## src/rtl/ga_pkg.sv

```systemverilog
// Shared definitions for the genetic brew-run loop: sequencer state encoding
// and default sizing used by the generation controller, sorter and breeder.
package ga_pkg;

  localparam int DEF_POP_SIZE    = 50;   // sorter slots
  localparam int DEF_IDX_W       = 6;    // width of one sorted index
  localparam int DEF_GEN_W       = 10;   // generation counter width
  localparam int DEF_WDOG_CYCLES = 256;  // per-phase timeout in cycles

  typedef enum logic [2:0] {
    ST_IDLE,
    ST_EVAL,
    ST_SORT,
    ST_BREED,
    ST_FINISH,
    ST_ERROR
  } ga_state_e;

  // True for the three states in which a sub-block is working.
  function automatic logic is_phase(input ga_state_e s);
    return (s == ST_EVAL) || (s == ST_SORT) || (s == ST_BREED);
  endfunction

endpackage

```

## src/rtl/ga_generation_ctrl_if.sv

```systemverilog
// Start/done handshakes between the generation controller (master) and the
// fitness evaluator, population sorter and breeder (slave side).
interface ga_generation_ctrl_if
  import ga_pkg::*;
#(
  parameter int POP_SIZE = DEF_POP_SIZE,
  parameter int IDX_W    = DEF_IDX_W
) ();

  logic                      eval_start;
  logic                      eval_done;
  logic                      sort_start;
  logic                      sort_done;
  logic [POP_SIZE*IDX_W-1:0] sort_sorted;  // slot 0 in [IDX_W-1:0]
  logic                      breed_start;
  logic                      breed_done;

  modport master (
    output eval_start,
    input  eval_done,
    output sort_start,
    input  sort_done,
    input  sort_sorted,
    output breed_start,
    input  breed_done
  );

  modport slave (
    input  eval_start,
    output eval_done,
    input  sort_start,
    output sort_done,
    output sort_sorted,
    input  breed_start,
    output breed_done
  );

endinterface

```

## src/rtl/ga_phase_watchdog.sv

```systemverilog
// Per-phase timeout counter. Cleared on every phase entry, counts while the
// controller is in a phase, and flags the WDOG_CYCLES-th cycle of that phase.
module ga_phase_watchdog
  import ga_pkg::*;
#(
  parameter int WDOG_CYCLES = DEF_WDOG_CYCLES
) (
  input  logic clk,
  input  logic rst_n,
  input  logic clear,
  input  logic enable,
  output logic expired
);

  localparam int CNT_W = (WDOG_CYCLES > 1) ? $clog2(WDOG_CYCLES) : 1;
  localparam logic [CNT_W-1:0] LAST = CNT_W'(WDOG_CYCLES - 1);

  logic [CNT_W-1:0] count_q;

  // Cycles spent in the current phase; saturates on the terminal cycle.
  always_ff @(posedge clk or negedge rst_n) begin
    if (!rst_n) begin
      count_q <= '0;
    end else if (clear) begin
      count_q <= '0;
    end else if (enable && (count_q != LAST)) begin
      count_q <= count_q + 1'b1;
    end
  end

  // Entry cycle is count 0, so LAST marks the WDOG_CYCLES-th cycle in phase.
  assign expired = enable && (count_q == LAST);

endmodule

```

## src/rtl/ga_generation_ctrl.sv

```systemverilog
// Generation sequencer: runs evaluate -> sort -> breed for a programmed number
// of generations, latching the fittest index after each sort.
// Optional feature: define GA_PHASE_WATCHDOG_EN to enable the per-phase
// timeout and the ERROR state; otherwise phases wait indefinitely.
module ga_generation_ctrl
  import ga_pkg::*;
#(
  parameter int POP_SIZE    = DEF_POP_SIZE,
  parameter int IDX_W       = DEF_IDX_W,
  parameter int GEN_W       = DEF_GEN_W,
  parameter int WDOG_CYCLES = DEF_WDOG_CYCLES
) (
  input  logic                 clk,
  input  logic                 rst_n,
  input  logic                 run,
  input  logic                 abort,
  input  logic [GEN_W-1:0]     num_generations,
  ga_generation_ctrl_if.master phase_if,
  output logic                 busy,
  output logic [GEN_W-1:0]     gen_count,
  output logic [IDX_W-1:0]     best_index,
  output logic                 done,
  output logic                 error
);

  ga_state_e        state_q, state_d;
  logic [GEN_W-1:0] n_q, n_d;
  logic [GEN_W-1:0] gen_q, gen_d;
  logic [GEN_W-1:0] gen_inc;
  logic [IDX_W-1:0] best_q, best_d;
  logic             err_q, err_d;
  logic             eval_start_q, eval_start_d;
  logic             sort_start_q, sort_start_d;
  logic             breed_start_q, breed_start_d;
  logic             done_q, done_d;
  logic             busy_q, busy_d;
  logic             wdog_expired;

  // Only slot 0 of the sorted population matters to the sequencer.
  logic unused_sorted_hi;
  assign unused_sorted_hi = ^phase_if.sort_sorted[POP_SIZE*IDX_W-1:IDX_W];

`ifdef GA_PHASE_WATCHDOG_EN
  logic wdog_clear;
  assign wdog_clear = (state_d != state_q);

  ga_phase_watchdog #(
    .WDOG_CYCLES (WDOG_CYCLES)
  ) u_watchdog (
    .clk     (clk),
    .rst_n   (rst_n),
    .clear   (wdog_clear),
    .enable  (is_phase(state_q)),
    .expired (wdog_expired)
  );
`else
  localparam int unused_wdog_cycles = WDOG_CYCLES;
  assign wdog_expired = 1'b0;
`endif

  // Next-state and next-output decode; abort is checked before any done input.
  always_comb begin
    // NOTE: every variable gets a default first so no path leaves one
    // unassigned -- an unassigned path in always_comb infers a latch.
    state_d       = state_q;
    n_d           = n_q;
    gen_d         = gen_q;
    best_d        = best_q;
    err_d         = err_q;
    eval_start_d  = 1'b0;
    sort_start_d  = 1'b0;
    breed_start_d = 1'b0;
    done_d        = 1'b0;
    gen_inc       = gen_q + 1'b1;

    unique case (state_q)
      ST_IDLE: begin
        if (run) begin
          if (num_generations != '0) begin
            n_d          = num_generations;
            gen_d        = '0;
            err_d        = 1'b0;
            eval_start_d = 1'b1;
            state_d      = ST_EVAL;
          end else begin
            done_d  = 1'b1;
            state_d = ST_FINISH;
          end
        end
      end
      ST_EVAL: begin
        if (abort) begin
          state_d = ST_IDLE;
        end else if (phase_if.eval_done) begin
          sort_start_d = 1'b1;
          state_d      = ST_SORT;
        end else if (wdog_expired) begin
          err_d   = 1'b1;
          state_d = ST_ERROR;
        end
      end
      ST_SORT: begin
        if (abort) begin
          state_d = ST_IDLE;
        end else if (phase_if.sort_done) begin
          best_d        = phase_if.sort_sorted[IDX_W-1:0];
          breed_start_d = 1'b1;
          state_d       = ST_BREED;
        end else if (wdog_expired) begin
          err_d   = 1'b1;
          state_d = ST_ERROR;
        end
      end
      ST_BREED: begin
        if (abort) begin
          state_d = ST_IDLE;
        end else if (phase_if.breed_done) begin
          gen_d = gen_inc;
          if (gen_inc == n_q) begin
            done_d  = 1'b1;
            state_d = ST_FINISH;
          end else begin
            eval_start_d = 1'b1;
            state_d      = ST_EVAL;
          end
        end else if (wdog_expired) begin
          err_d   = 1'b1;
          state_d = ST_ERROR;
        end
      end
      ST_FINISH, ST_ERROR: begin
        // Parked until the run request is withdrawn.
        if (abort || !run) begin
          state_d = ST_IDLE;
        end
      end
      default: state_d = ST_IDLE;
    endcase

    busy_d = is_phase(state_d);
  end

  // State and registered outputs.
  always_ff @(posedge clk or negedge rst_n) begin
    if (!rst_n) begin
      state_q       <= ST_IDLE;
      n_q           <= '0;
      gen_q         <= '0;
      best_q        <= '0;
      err_q         <= 1'b0;
      eval_start_q  <= 1'b0;
      sort_start_q  <= 1'b0;
      breed_start_q <= 1'b0;
      done_q        <= 1'b0;
      busy_q        <= 1'b0;
    end else begin
      // NOTE: non-blocking assignments so every flop samples pre-edge values,
      // independent of statement order within and across blocks.
      state_q       <= state_d;
      n_q           <= n_d;
      gen_q         <= gen_d;
      best_q        <= best_d;
      err_q         <= err_d;
      eval_start_q  <= eval_start_d;
      sort_start_q  <= sort_start_d;
      breed_start_q <= breed_start_d;
      done_q        <= done_d;
      busy_q        <= busy_d;
    end
  end

  assign phase_if.eval_start  = eval_start_q;
  assign phase_if.sort_start  = sort_start_q;
  assign phase_if.breed_start = breed_start_q;
  assign busy                 = busy_q;
  assign gen_count            = gen_q;
  assign best_index           = best_q;
  assign done                 = done_q;
  assign error                = err_q;

endmodule

```

## src/flat_wrapper.sv

```systemverilog
// flat-port wrapper written by rule: the top's interface ports become plain ports
module ga_generation_ctrl_flat import ga_pkg::*;
#(
  parameter int POP_SIZE    = DEF_POP_SIZE,
  parameter int IDX_W       = DEF_IDX_W,
  parameter int GEN_W       = DEF_GEN_W,
  parameter int WDOG_CYCLES = DEF_WDOG_CYCLES
)
  (clk, rst_n, run, abort, num_generations, busy, gen_count, best_index, done, error, phase_if_eval_start, phase_if_eval_done, phase_if_sort_start, phase_if_sort_done, phase_if_sort_sorted, phase_if_breed_start, phase_if_breed_done);
  ga_generation_ctrl_if #(.POP_SIZE(POP_SIZE), .IDX_W(IDX_W)) phase_if_i ();
  input  logic clk;
  input  logic rst_n;
  input  logic run;
  input  logic abort;
  input  logic [GEN_W-1:0] num_generations;
  output logic busy;
  output logic [GEN_W-1:0] gen_count;
  output logic [IDX_W-1:0] best_index;
  output logic done;
  output logic error;
  output wire logic [$bits(phase_if_i.eval_start)-1:0] phase_if_eval_start;
  input wire logic [$bits(phase_if_i.eval_done)-1:0] phase_if_eval_done;
  output wire logic [$bits(phase_if_i.sort_start)-1:0] phase_if_sort_start;
  input wire logic [$bits(phase_if_i.sort_done)-1:0] phase_if_sort_done;
  input wire logic [$bits(phase_if_i.sort_sorted)-1:0] phase_if_sort_sorted;
  output wire logic [$bits(phase_if_i.breed_start)-1:0] phase_if_breed_start;
  input wire logic [$bits(phase_if_i.breed_done)-1:0] phase_if_breed_done;
  assign phase_if_eval_start = phase_if_i.eval_start;
  assign phase_if_i.eval_done = phase_if_eval_done;
  assign phase_if_sort_start = phase_if_i.sort_start;
  assign phase_if_i.sort_done = phase_if_sort_done;
  assign phase_if_i.sort_sorted = phase_if_sort_sorted;
  assign phase_if_breed_start = phase_if_i.breed_start;
  assign phase_if_i.breed_done = phase_if_breed_done;
  ga_generation_ctrl #(.POP_SIZE(POP_SIZE), .IDX_W(IDX_W), .GEN_W(GEN_W), .WDOG_CYCLES(WDOG_CYCLES)) u_core (.clk(clk), .rst_n(rst_n), .run(run), .abort(abort), .num_generations(num_generations), .phase_if(phase_if_i), .busy(busy), .gen_count(gen_count), .best_index(best_index), .done(done), .error(error));
endmodule
```

## config.mk

```make
export PLATFORM = asap7
export DESIGN_NAME = ga_generation_ctrl_flat
export DESIGN_NICKNAME = d
export VERILOG_FILES = /design/src/rtl/ga_pkg.sv /design/src/rtl/ga_generation_ctrl_if.sv /design/src/rtl/ga_phase_watchdog.sv /design/src/rtl/ga_generation_ctrl.sv /design/src/flat_wrapper.sv
export SDC_FILE = /design/constraint.sdc
export NUM_CORES = 1
export LEC_CHECK = 0
export BUFFER_PORTS_ARGS = -buffer_cell BUFx2_ASAP7_75t_R
export CORE_UTILIZATION = 32
export CORNER = BC
export CTS_CLUSTER_DIAMETER = 15
export DETAILED_ROUTE_END_ITERATION = 16
export PLACE_DENSITY = 0.82
export SLEW_MARGIN = 20
export SYNTH_ARGS = -nofsm -noshare
export SYNTH_HDL_FRONTEND = slang
export SYNTH_SLANG_ARGS = --single-unit
```

## constraint.sdc

```tcl
# times in ps, capacitances in fF
create_clock -name clk -period 313 [get_ports clk]
set_input_delay 62.6 -clock clk [delete_from_list [all_inputs] [get_ports clk]]
set_output_delay 62.6 -clock clk [all_outputs]
set_load 2 [all_outputs]
```

### Yosys cells after proc, flatten, opt, wreduce, memory -nomap -nowiden

Index checks and enable logic that the tools add are counted.

* reductions and logical operators: 11
* mux-type cells: 34
* bitwise operators: 1
* add/subtract/negate cells: 1
* equality and inequality tests: 13

Operators by type and width (count)
* 2-to-1 mux 10 bit: 4
* 2-to-1 mux 3 bit: 10
* case mux 10 bit (2 select lines): 1
* 2-to-1 mux 1 bit: 16
* case mux 3 bit (5 select lines): 1
* == test 3 x 2 -> 1 bit, second input constant: 4
* adder 10 x 1 -> 10 bit, second input constant: 1
* == test 10 bit: 1
* nonzero test 10 bit: 1
* == test 3 x 1 -> 1 bit, second input constant: 2
* == test 3 bit, second input constant: 2
* != test 2 bit, second input constant: 3
* AND reduction 3 bit: 2
* AND reduction 5 bit: 1
* case mux 1 bit (2 select lines): 2
* zero test 3 bit: 1
* logical OR 1 bit: 3
* != test 2 x 1 -> 1 bit, second input constant: 1
* nonzero test 2 bit: 1
* OR reduction 2 bit: 1
* zero test 1 bit: 1
* NOT 1 bit: 1

* input bits: 317
* register bits after elaboration: 34

### Logic depth before layout (Yosys ltp)

Gate-level depths: netlist of run 1.

* depth after elaboration: 9
* depth in mapped cells: 8

### Least setup slack after synthesis of run 1

Ideal clock, no wire load.

* path type: reg-to-reg
* from: register u_core.gen_q[0], in the netlist u_core.gen_count[0]
* to: register u_core.busy_q, in the netlist u_core.busy
* stages on the path, launching flop included: 9
* path slack: 68.8 ps
* data required time: 307.1 ps
* arrival time: 238.2 ps
* setup time: 5.9 ps
* period minus slack after synthesis: 244.2 ps
* path through: DFFASRHQNx1 > BUFx6f > OR5x1 > BUFx6f > OR4x1 > OA211x2 > OR3x1 > OR4x1 > OA211x2

* word-level cells in the longest chain between the ends: 9
* elaborated cells on any way between the ends: 11

RTL lines
* start: declaration: RTL line ga_generation_ctrl.sv:28 `logic [GEN_W-1:0] gen_q, gen_d;`
* start signal: assignment: RTL line ga_generation_ctrl.sv:161 `gen_q <= gen_d;`
* adder 10 x 1 -> 10 bit *: RTL line ga_generation_ctrl.sv:74 `gen_inc = gen_q + 1'b1;`
* == test 10 bit *: RTL line ga_generation_ctrl.sv:119 `if (gen_inc == n_q) begin`
* 2-to-1 mux 3 bit *: RTL line ga_generation_ctrl.sv:119
* 2-to-1 mux 3 bit *: RTL line ga_generation_ctrl.sv:117 `end else if (phase_if.breed_done) begin`
* 2-to-1 mux 3 bit *: RTL line ga_generation_ctrl.sv:115 `if (abort) begin`
* case mux 3 bit (5 select lines) *: RTL line ga_generation_ctrl.sv:76 `unique case (state_q)`
* == test 3 x 1 -> 1 bit or == test 3 x 2 -> 1 bit (tied branches): RTL line ga_pkg.sv:21 `return (s == ST_EVAL) || (s == ST_SORT) || (s == ST_BREED);`
* logical OR 1 bit: RTL line ga_pkg.sv:21
* logical OR 1 bit *: RTL line ga_pkg.sv:21
* named net u_core.busy_d: RTL line ga_generation_ctrl.sv:36 `logic busy_q, busy_d;`
* end signal: assignment: RTL line ga_generation_ctrl.sv:168 `busy_q <= busy_d;`
* end: declaration: RTL line ga_generation_ctrl.sv:36

Mark *: on every way through the listed nets, which the timed path passes. The rest lies on a longest branch.
A chain may end at the register's enable or synchronous reset.

### Worst setup path after layout of run 1

* from: register u_core.gen_q[4], in the netlist u_core.gen_count[4]
* to: register u_core.busy_q, in the netlist u_core.busy

The elaborated chain is that of the path after synthesis.

==> results.tsv, run 1 <==
stage	metric	value	unit
sta	min_period_over_period	85.5	%
setup_path	rrSetupSlack	45	ps
setup_path	r2r_start	u_core.gen_count[4]	
place	place_congestion	0.525	
setup_path	arrival	304	ps
clocking	cts_setup_buffers	0	
floorplan	ios	339	
floorplan	die_height	11.6	µm
routing	viasPerCell	6.02	
yosys	synthTopCellsByArea	DFFASRHQNx1 44%, AO21x1 7.8%, INVx1 5.4%, NOR2x1 4.8%, XNOR2x2 3.8%	
hold_path	hold_end	u_core.best_index[2]	
clocking	postCtsResizedCells	0	
power_and_ir_drop	ir_drop	3.46	mV
sta	tightest_slew	113	ps
routing	via_count	2179	
finish	multi_input_area	13.6	µm²
place	io_buffers	43	
floorplan	start_util	32.6	%
setup_path	crit_fanout	10	
clocking	htree_levels	2	
routing	route.detailed.drc	0	
setup_path	endpoint_kind	flip-flop	
sta	hold_violations	0	
setup_path	worstRegToRegCells	6	
clocking	cts_tree	built	
finish	n_fill_cell	460	
yosys	syn-instance-count	218	
yosys	yosysSeqAreaShare	44.0	%
setup_path	slowest_delay	62	ps
hold_path	hp-start	phase_if_sort_sorted[2]	
clocking	root_buffer	BUFx2	
yosys	ys_ff_latch	34	
floorplan	std_cell_rows	35	
clocking	clk_pin_slew_worst_paths	27	ps
setup_path	cp-start-kind	flip-flop	
yosys	netlist_area	29.3	µm²
power_and_ir_drop	power_density	16700	mW/mm²
sta	slew_headroom	64.6	%
hold_path	min_path_type	input port to flip-flop	
global_routing	grt_pass1_vias	2055	
sta	min_period	268	ps
finish	final_cell_mix	48 x BUFx2, 36 x INVx1, 34 x DFFASRHQNx1, 34 x TIEHIx1, 26 x AO21x1	
setup_path	critPathSlowestCell	OR5x1	
clocking	cts_buffers	5	
job	maxCapViolations	0	
sta	fin_skew	3.12	ps
routing	first_pass_iters	4	
yosys	avgSynthCellArea	0.134	µm²
routing	wl_per_cell	1.56	µm
finish	final_area	35.6	µm²
global_routing	grtUsageTotal	5.31	%
power_and_ir_drop	p_leak	16.8	nW
global_routing	grt_max_degree	35	
clocking	cts_buffer_depth	2	
run_status	status	finished, final reports clean	
sta	setup_viol	0	
setup_path	crit_buf_inv	0	
floorplan	die-area	134	µm²
hold_path	min_delay_path_depth	2	
place	post-dp-hpwl	458	µm
global_routing	overflow	0	
setup_path	crit_family	simple AND/OR/NAND/NOR gates	
finish	seq_area	12.9	µm²
sta	finalMaxSlewViolations	0	
yosys	synth_top_area_share	44.0	%
place	place_area	35.0	µm²
routing	drt_iter0_markers	41	
finish	drive_above_1_share	29.8	%
global_routing	grt_pass1_wl	927	µm
floorplan	core-area	89.8	µm²
routing	finalWirelength	564	µm
yosys	yosys.area.top_type	DFFASRHQNx1	
clocking	cts.sinks	34	
routing	ant_nets	0	
setup_path	criticalPathCategory	flip-flop to flip-flop	
finish	final_nets	608	
sta	timing.fmax	3.74	GHz
setup_path	crit_required	349	ps
sta	grt_setup_unrepaired	no	
clocking	hold_buffers	0	
setup_path	reg2reg_to	u_core.busy	
finish	final_common_cell	BUFx2	
floorplan	dieWidth	11.6	µm
yosys	yosysWarnings	1	
finish	diodes	0	
finish	area_growth	21.6	%
sta	tns	0	ps
yosys	yosysUniqueCellTypes	28	
clocking	clk_latency	39	ps
setup_path	crit_path_cell_trace	OR5x1, NOR2x1, XNOR2x2, OR3x1, OR4x1, OA211x2	
==> sequential cells by signal, summed over array words and instances (netlist names) <==
register	cells
u_core.phase_if.breed_start	1
u_core.done	1
u_core.phase_if.eval_start	1
u_core.n_q	10
u_core.gen_count	10
u_core.phase_if.sort_start	1
u_core.best_index	6
u_core.busy	1
u_core.state_q	3
==> kinds of logic after synthesis <==
| group | synth area share, % |
|---|---|
| xor+xnor | 6.56 |
| flops | 44.0 |
| fa+ha+maj | 0.448 |
| compound gates | 16.4 |
| other cells | 0.298 |
| buf+inv | 9.35 |
| simple gates | 23.0 |
==> final cells by class <==
cell class,count,share of cell area [%]
clock buffers,5,1.02
multi-input cells,133,38.2
inverters,36,4.42
clock inverters,3,0.695
repair buffers,46,9.53
flip-flops and latches,34,36.2
well taps,70,5.73
tie cells,35,4.29
==> power breakdown <==
part	switching [mW]	total (mW)	internal [mW]
Sequential	0.0455	0.245	0.200
Clock	0.0620	0.0896	0.0276
Combinational	0.117	0.262	0.145
Total	0.224	0.596	0.372
==> synth_stat cells <==
library cell   n
AND5x1         1
AOI21x1        1
AO22x1         1
INVx1         36
OR3x1          8
OA211x2        3
OR5x1          5
MAJx2          1
NOR3x1         1
AO21x1        26
OR2x2          2
BUFx6f         3
AOI211x1       1
OA21x2         7
TIEHIx1        1
AO32x1         3
TIELOx1        1
NAND2x1       10
OR4x1          9
AND3x1         8
NOR2x1        16
DFFASRHQNx1   34
XNOR2x2        7
AND2x2         8
AND4x1         4
OAI21x1        6
XOR2x2         5
BUFx2         10
==> routing by layer <==
metal / vias up / routed length [µm] / track usage (%)
M1: 834 / - / -
M2: 1177 / 210 / 11.7
M3: 146 / 269 / 10.2
M4: 22 / 65 / 2.44
M5: 0 / 19 / 1.79
M6: 0 / 0 / 0
M7: - / 0 / 0
==> per-stage QoR <==
| stage | power [mW] | util (%) | setup WS, ps | instances | hold WS (ps) |
|---|---|---|---|---|---|
| detailed placement | 0.512 | 39.0 | 50.8 | 354 | 49.5 |
| global placement | 0.507 | 39.0 | 52.0 | 354 | 49.4 |
| CTS | 0.598 | 39.7 | 46.8 | 362 | 31.7 |
| finish | 0.596 | 39.7 | 45.3 | 362 | 32.3 |
| global route | 0.617 | 39.7 | 38.2 | 362 | 30.0 |
| floorplan | 0.462 | - | 68.8 | 251 | 45.7 |
==> how the worst max path moves through the flow <==
stage                        startpoint           to  slack, ps  depth (start not counted)
global placement    u_core.gen_count[4]  u_core.busy         52                          6
global route        u_core.gen_count[4]  u_core.busy         38                          6
detailed placement  u_core.gen_count[4]  u_core.busy         51                          6
CTS                 u_core.gen_count[4]  u_core.busy         47                          6
finish              u_core.gen_count[4]  u_core.busy         45                          6
floorplan           u_core.gen_count[0]  u_core.busy         69                          8
No activity file was read; power rests on OpenSTA's default activity.
==> inputs of run 2 (changes only) <==
--- a/config.mk
+++ b/config.mk
@@ -5,12 +5,14 @@
 export SDC_FILE = /design/constraint.sdc
 export NUM_CORES = 1
 export LEC_CHECK = 0
+export ABC_AREA = 1
 export BUFFER_PORTS_ARGS = -buffer_cell BUFx2_ASAP7_75t_R
-export CORE_UTILIZATION = 32
+export CORE_UTILIZATION = 34
 export CORNER = BC
+export CTS_BUF_LIST = BUFx8_ASAP7_75t_R
 export CTS_CLUSTER_DIAMETER = 15
 export DETAILED_ROUTE_END_ITERATION = 16
-export PLACE_DENSITY = 0.82
+export PLACE_DENSITY = 0.83
 export SLEW_MARGIN = 20
 export SYNTH_ARGS = -nofsm -noshare
 export SYNTH_HDL_FRONTEND = slang
==> results.tsv, run 2 <==
stage	metric	value	unit
clocking	postCtsResizedCells	0	
yosys	synth_simple_gate_area_share	31.2	%
setup_path	endpoint_kind	flip-flop	
global_routing	grtUsageTotal	5.59	%
yosys	yosys.area_share.xor_xnor	2.01	%
finish	area_growth	22.0	%
routing	finalWirelength	597	µm
yosys	ys_ff_latch	34	
global_routing	overflow	0	
routing	first_pass_iters	2	
floorplan	dieWidth	11.7	µm
sta	timing.fmax	3.72	GHz
yosys	avgSynthCellArea	0.135	µm²
routing	ant_nets	0	
clocking	clk_pin_slew_worst_paths	12	ps
yosys	async_reset_ff_share	100	%
clocking	cts.sinks	34	
setup_path	crit_required	336	ps
routing	drt_iter0_markers	38	
run_status	status	finished, final reports clean	
sta	tightest_slew	112	ps
yosys	synthFlopType	DFFASRHQNx1	
setup_path	critPathSlowestCell	DFFASRHQNx1	
routing	wl_per_cell	1.57	µm
floorplan	die_height	11.7	µm
setup_path	arrival	292	ps
floorplan	die-area	137	µm²
clocking	clk_latency	36	ps
yosys	netlist_area	31.9	µm²
yosys	yosysSeqAreaShare	40.4	%
yosys	yosys.area.top_type	DFFASRHQNx1	
clocking	htree_levels	2	
yosys	yosysUniqueCellTypes	31	
clocking	cts_buffer_depth	2	
sta	fin_skew	1.78	ps
yosys	synth_comb_area_leader	simple AND/OR/NAND/NOR gates	
power_and_ir_drop	power.total	727	µW
finish	final_cell_mix	44 x INVx1, 43 x BUFx2, 34 x DFFASRHQNx1, 34 x TIEHIx1, 20 x AO21x1	
finish	diodes	0	
routing	m4_length	72	µm
place	post-dp-hpwl	481	µm
sta	slew_headroom	65.1	%
routing	viasPerCell	5.84	
job	maxCapViolations	0	
routing	wl_m3	298	µm
setup_path	criticalPathCategory	flip-flop to flip-flop	
finish	final_common_cell	INVx1	
yosys	synthAdderAreaFrac	0	%
hold_path	min_path_type	input port to flip-flop	
power_and_ir_drop	ir_drop	4.28	mV
setup_path	crit_family	simple AND/OR/NAND/NOR gates	
yosys	synth_top_area_share	40.4	%
finish	drive_above_1_share	28.3	%
sta	hold_violations	0	
global_routing	grt_pass1_wl	990	µm
routing	route.detailed.drc	0	
floorplan	start_util	35.1	%
clocking	cts_buffers	5	
yosys	syn-instance-count	236	
sta	min_period	269	ps
global_routing	grt_pass1_vias	2133	
setup_path	crit_top_cell	NOR2x2	
yosys	synthTopCellsByArea	DFFASRHQNx1 40%, INVx1 6.0%, AO21x1 5.5%, NAND3x1 4.5%, NAND2x1 4.4%	
power_and_ir_drop	power_density	18700	mW/mm²
place	place_congestion	0.551	
sta	grt_setup_unrepaired	no	
setup_path	crit_fanout	9	
place	io_buffers	43	
setup_path	cp-start-kind	flip-flop	
yosys	yosysWarnings	1	
routing	via_count	2224	
yosys	synth-compound-area-share	16.9	%
routing	routedLengthm2	213	µm
floorplan	ios	339	
sta	finalMaxSlewViolations	0	
floorplan	core-area	90.8	µm²
finish	final_nets	627	
clocking	cts_tree	built	
power_and_ir_drop	p_leak	18.6	nW
floorplan	std_cell_rows	35	
setup_path	slowest_delay	63	ps
sta	setup_viol	0	
yosys	netlist_top_cells_count	44 x INVx1, 34 x DFFASRHQNx1, 20 x AO21x1	
setup_path	crit_buf_inv	0	
global_routing	grt_max_degree	35	
setup_path	crit_path_cell_trace	NOR2x2, NAND2x2, NOR3x1, NAND2x1, AOI21x1, NOR2x2, NOR2x2, AOI21x1, NOR3x1, NOR2x2	
routing	highest_layer	M5	
sta	tns	0	ps
sta	min_period_over_period	86.0	%
clocking	root_buffer	BUFx8	
clocking	cts_setup_buffers	0	
clocking	hold_buffers	0	
yosys	yosysMostFrequentCell	INVx1	
## run 2: stage by stage
step	area, µm²	std cells	hold slack, ps	utilization (%)	setup WS, ps
4_1_cts	38.9	381	38.3	42.9	46.2
5_1_grt	38.9	381	37.0	42.9	33.7
3_5_place_dp	37.7	373	53.1	41.6	48.1
3_3_place_gp	37.7	373	53.3	41.6	50.4
6_report	38.9	381	38.3	42.9	44.0
2_1_floorplan	33.4	269	45.7	-	80.0
## run 2: cell type report
cell class	instances	area [µm²]
clock buffers	6	1.05
clock inverters	2	0.146
fillers	440	51.9
inverters	46	2.06
multi-input cells	144	16.0
flip-flops and latches	34	12.9
well taps	70	2.04
tie cells	35	1.53
repair buffers	44	3.22
## run 2: cells by family after synthesis
family                 after synthesis
AO/OA/AOI/OAI                       51
buffers and inverters               56
XOR/XNOR                             4
other                                2
AND/OR/NAND/NOR                     89
flip-flops                          34
## run 2: layer usage
metal	up-vias	global-route usage, %
M3	145	11.3
M6	0	0
M5	0	1.34
M1	866	-
M2	1191	11.7
M4	22	3.00
M7	-	0
## run 2: worst paths after layout
kind	startpoint	end	slack [ps]	depth (start not counted)
worst max-delay path	u_core.gen_count[1]	u_core.busy	44	10
worst min-delay path	phase_if_sort_sorted[0]	u_core.best_index[0]	38	2
worst max register to register	u_core.gen_count[1]	u_core.busy	44	10
worst min register to register	u_core.best_index[4]	u_core.best_index[4]	54	2
max in group asynchronous	rst_n	u_core.best_index[1]	246	1
min in group asynchronous	rst_n	u_core.gen_count[5]	43	1
## run 2: power by group
part	total [mW]	switching (mW)	internal (mW)	leakage, nW
combinational	0.330	0.173	0.157	13.9
sequential	0.245	0.0377	0.207	3.71
clock	0.152	0.0619	0.0897	1.01
total	0.727	0.273	0.454	18.6
==> inputs of run 3 (changes only) <==
--- a/config.mk
+++ b/config.mk
@@ -12,6 +12,7 @@
 export CTS_BUF_LIST = BUFx8_ASAP7_75t_R
 export CTS_CLUSTER_DIAMETER = 15
 export DETAILED_ROUTE_END_ITERATION = 16
+export HOLD_SLACK_MARGIN = 5.0
 export PLACE_DENSITY = 0.83
 export SLEW_MARGIN = 20
 export SYNTH_ARGS = -nofsm -noshare
==> constraint.sdc (replaced) <==
# times in ps, capacitances in fF
create_clock -name clk -period 290 [get_ports clk]
set_input_delay 58 -clock clk [delete_from_list [all_inputs] [get_ports clk]]
set_output_delay 58 -clock clk [all_outputs]
set_load 2 [all_outputs]
==> results.tsv, run 3 (synthesis gave the netlist of run 2 again) <==
stage	metric	value	unit
run_status	status	finished, final reports clean	
power_and_ir_drop	power_density	19900	mW/mm²
routing	ant_nets	0	
hold_path	min_path_type	input port to flip-flop	
clocking	root_buffer	BUFx8	
routing	via_count	2223	
setup_path	crit_buf_inv	0	
place	place_area	37.9	µm²
global_routing	overflow	0	
power_and_ir_drop	p_leak	18.8	nW
setup_path	worstRegToRegCells	10	
sta	hold_violations	0	
finish	fin_util	43.0	%
floorplan	start_util	35.1	%
clocking	postCtsResizedCells	0	
floorplan	die_height	11.7	µm
sta	timing.fmax	4.00	GHz
sta	tightest_slew	115	ps
routing	wl_per_cell	1.57	µm
hold_path	min_delay_path_depth	2	
setup_path	crit_path_cell_trace	NOR2x2, NAND2x2, NOR3x1, NAND2x1, AOI21x1, NOR2x2, NOR2x2, AOI21x1, NOR3x1, NOR2x2	
routing	route.detailed.drc	0	
sta	fin_skew	1.44	ps
finish	final_cell_mix	44 x INVx1, 43 x BUFx2, 34 x DFFASRHQNx1, 34 x TIEHIx1, 20 x AO21x1	
routing	first_pass_iters	3	
setup_path	r2r_start	u_core.gen_count[2]	
job	maxCapViolations	0	
setup_path	crit_family	simple AND/OR/NAND/NOR gates	
setup_path	critPathSlowestCell	DFFASRHQNx1	
setup_path	crit_top_cell	NOR2x2	
finish	area_growth	22.3	%
sta	slew_headroom	64.0	%
global_routing	grt_pass1_vias	2214	
clocking	cts_buffers	5	
floorplan	die-area	137	µm²
floorplan	core-area	90.8	µm²
clocking	htree_levels	2	
place	place_congestion	0.546	
setup_path	reg2reg_to	u_core.busy	
setup_path	crit_fanout	9	
routing	finalWirelength	598	µm
sta	layout_setup_ws	40.1	ps
floorplan	dieWidth	11.7	µm
sta	finalMaxSlewViolations	0	
power_and_ir_drop	power.total	778	µW
hold_path	hp-start	phase_if_sort_sorted[0]	
clocking	clk_latency	36	ps
place	io_buffers	43	
setup_path	criticalPathCategory	flip-flop to flip-flop	
clocking	clk_pin_slew_worst_paths	11	ps
place	post-dp-hpwl	490	µm
setup_path	rrSetupSlack	40	ps
setup_path	cp-start-kind	flip-flop	
finish	final_nets	629	
place	place_ws	42.7	ps
finish	drive_above_1_share	28.5	%
setup_path	crit_required	313	ps
sta	setup_viol	0	
setup_path	endpoint_kind	flip-flop	
floorplan	ios	339	
sta	min_period	250	ps
floorplan	std_cell_rows	35	
routing	drt_iter0_markers	35	
clocking	cts_setup_buffers	0	
clocking	cts.sinks	34	
sta	min_period_over_period	86.2	%
routing	viasPerCell	5.82	
finish	final_common_cell	INVx1	
setup_path	arrival	273	ps
global_routing	grt_pass1_wl	997	µm
sta	grt_setup_unrepaired	no	
clocking	hold_buffers	0	
power_and_ir_drop	ir_drop	3.95	mV
global_routing	grt_max_degree	35	
global_routing	grtUsageTotal	5.66	%
finish	final_area	39.0	µm²
hold_path	hold_end	u_core.best_index[0]	
setup_path	slowest_delay	58	ps
finish	diodes	0	
clocking	cts_buffer_depth	2	
sta	tns	0	ps
clocking	cts_tree	built	
==> run 3: changes by cell type in the layout (fill, tap and decap cells not counted), sizes merged <==
| cell | before | now |
|---|---|---|
| BUF | 50 | 52 |
| INV | 48 | 47 |
==> run 3: power by group <==
part	leakage [nW]	internal, mW	switching, mW	total (mW)
sequential	3.71	0.224	0.0400	0.264
combinational	14.2	0.171	0.186	0.357
clock	0.962	0.0950	0.0620	0.157
==> run 3: final cells by class <==
class | instances | area [µm²]
Fill cell | 450 | 51.8
Multi-Input combinational cell | 144 | 16.0
Sequential cell | 34 | 12.9
Timing Repair Buffer | 46 | 3.40
Inverter | 46 | 2.06
Tap cell | 70 | 2.04
Tie cell | 35 | 1.53
Clock buffer | 6 | 1.05
Clock inverter | 1 | 0.0729
==> run 3: worst max-delay path by stage <==
stage,from,to,slack [ps],cells after the start
2_1_floorplan,u_core.gen_count[4],u_core.busy,57,10
3_3_place_gp,u_core.gen_count[2],u_core.busy,46,10
3_5_place_dp,u_core.gen_count[2],u_core.busy,43,10
4_1_cts,u_core.gen_count[2],u_core.busy,41,10
5_1_grt,u_core.gen_count[2],u_core.busy,28,10
6_report,u_core.gen_count[2],u_core.busy,40,10
==> run 3: routing by layer <==
| layer | up-vias | wire length, µm | GRT usage, % |
|---|---|---|---|
| M6 | 0 | 0 | 0 |
| M4 | 25 | 68 | 2.73 |
| M3 | 131 | 296 | 11.5 |
| M5 | 0 | 18 | 1.77 |
| M1 | 869 | - | - |
| M7 | - | 0 | 0 |
| M2 | 1198 | 214 | 11.7 |
==> run 3: metrics by stage <==
stage               std cells  hold slack (ps)
global route              382             33.5
detailed placement        375             53.5
global placement          375             52.8
finish                    382             34.4
floorplan                 269             41.1
CTS                       382             34.1
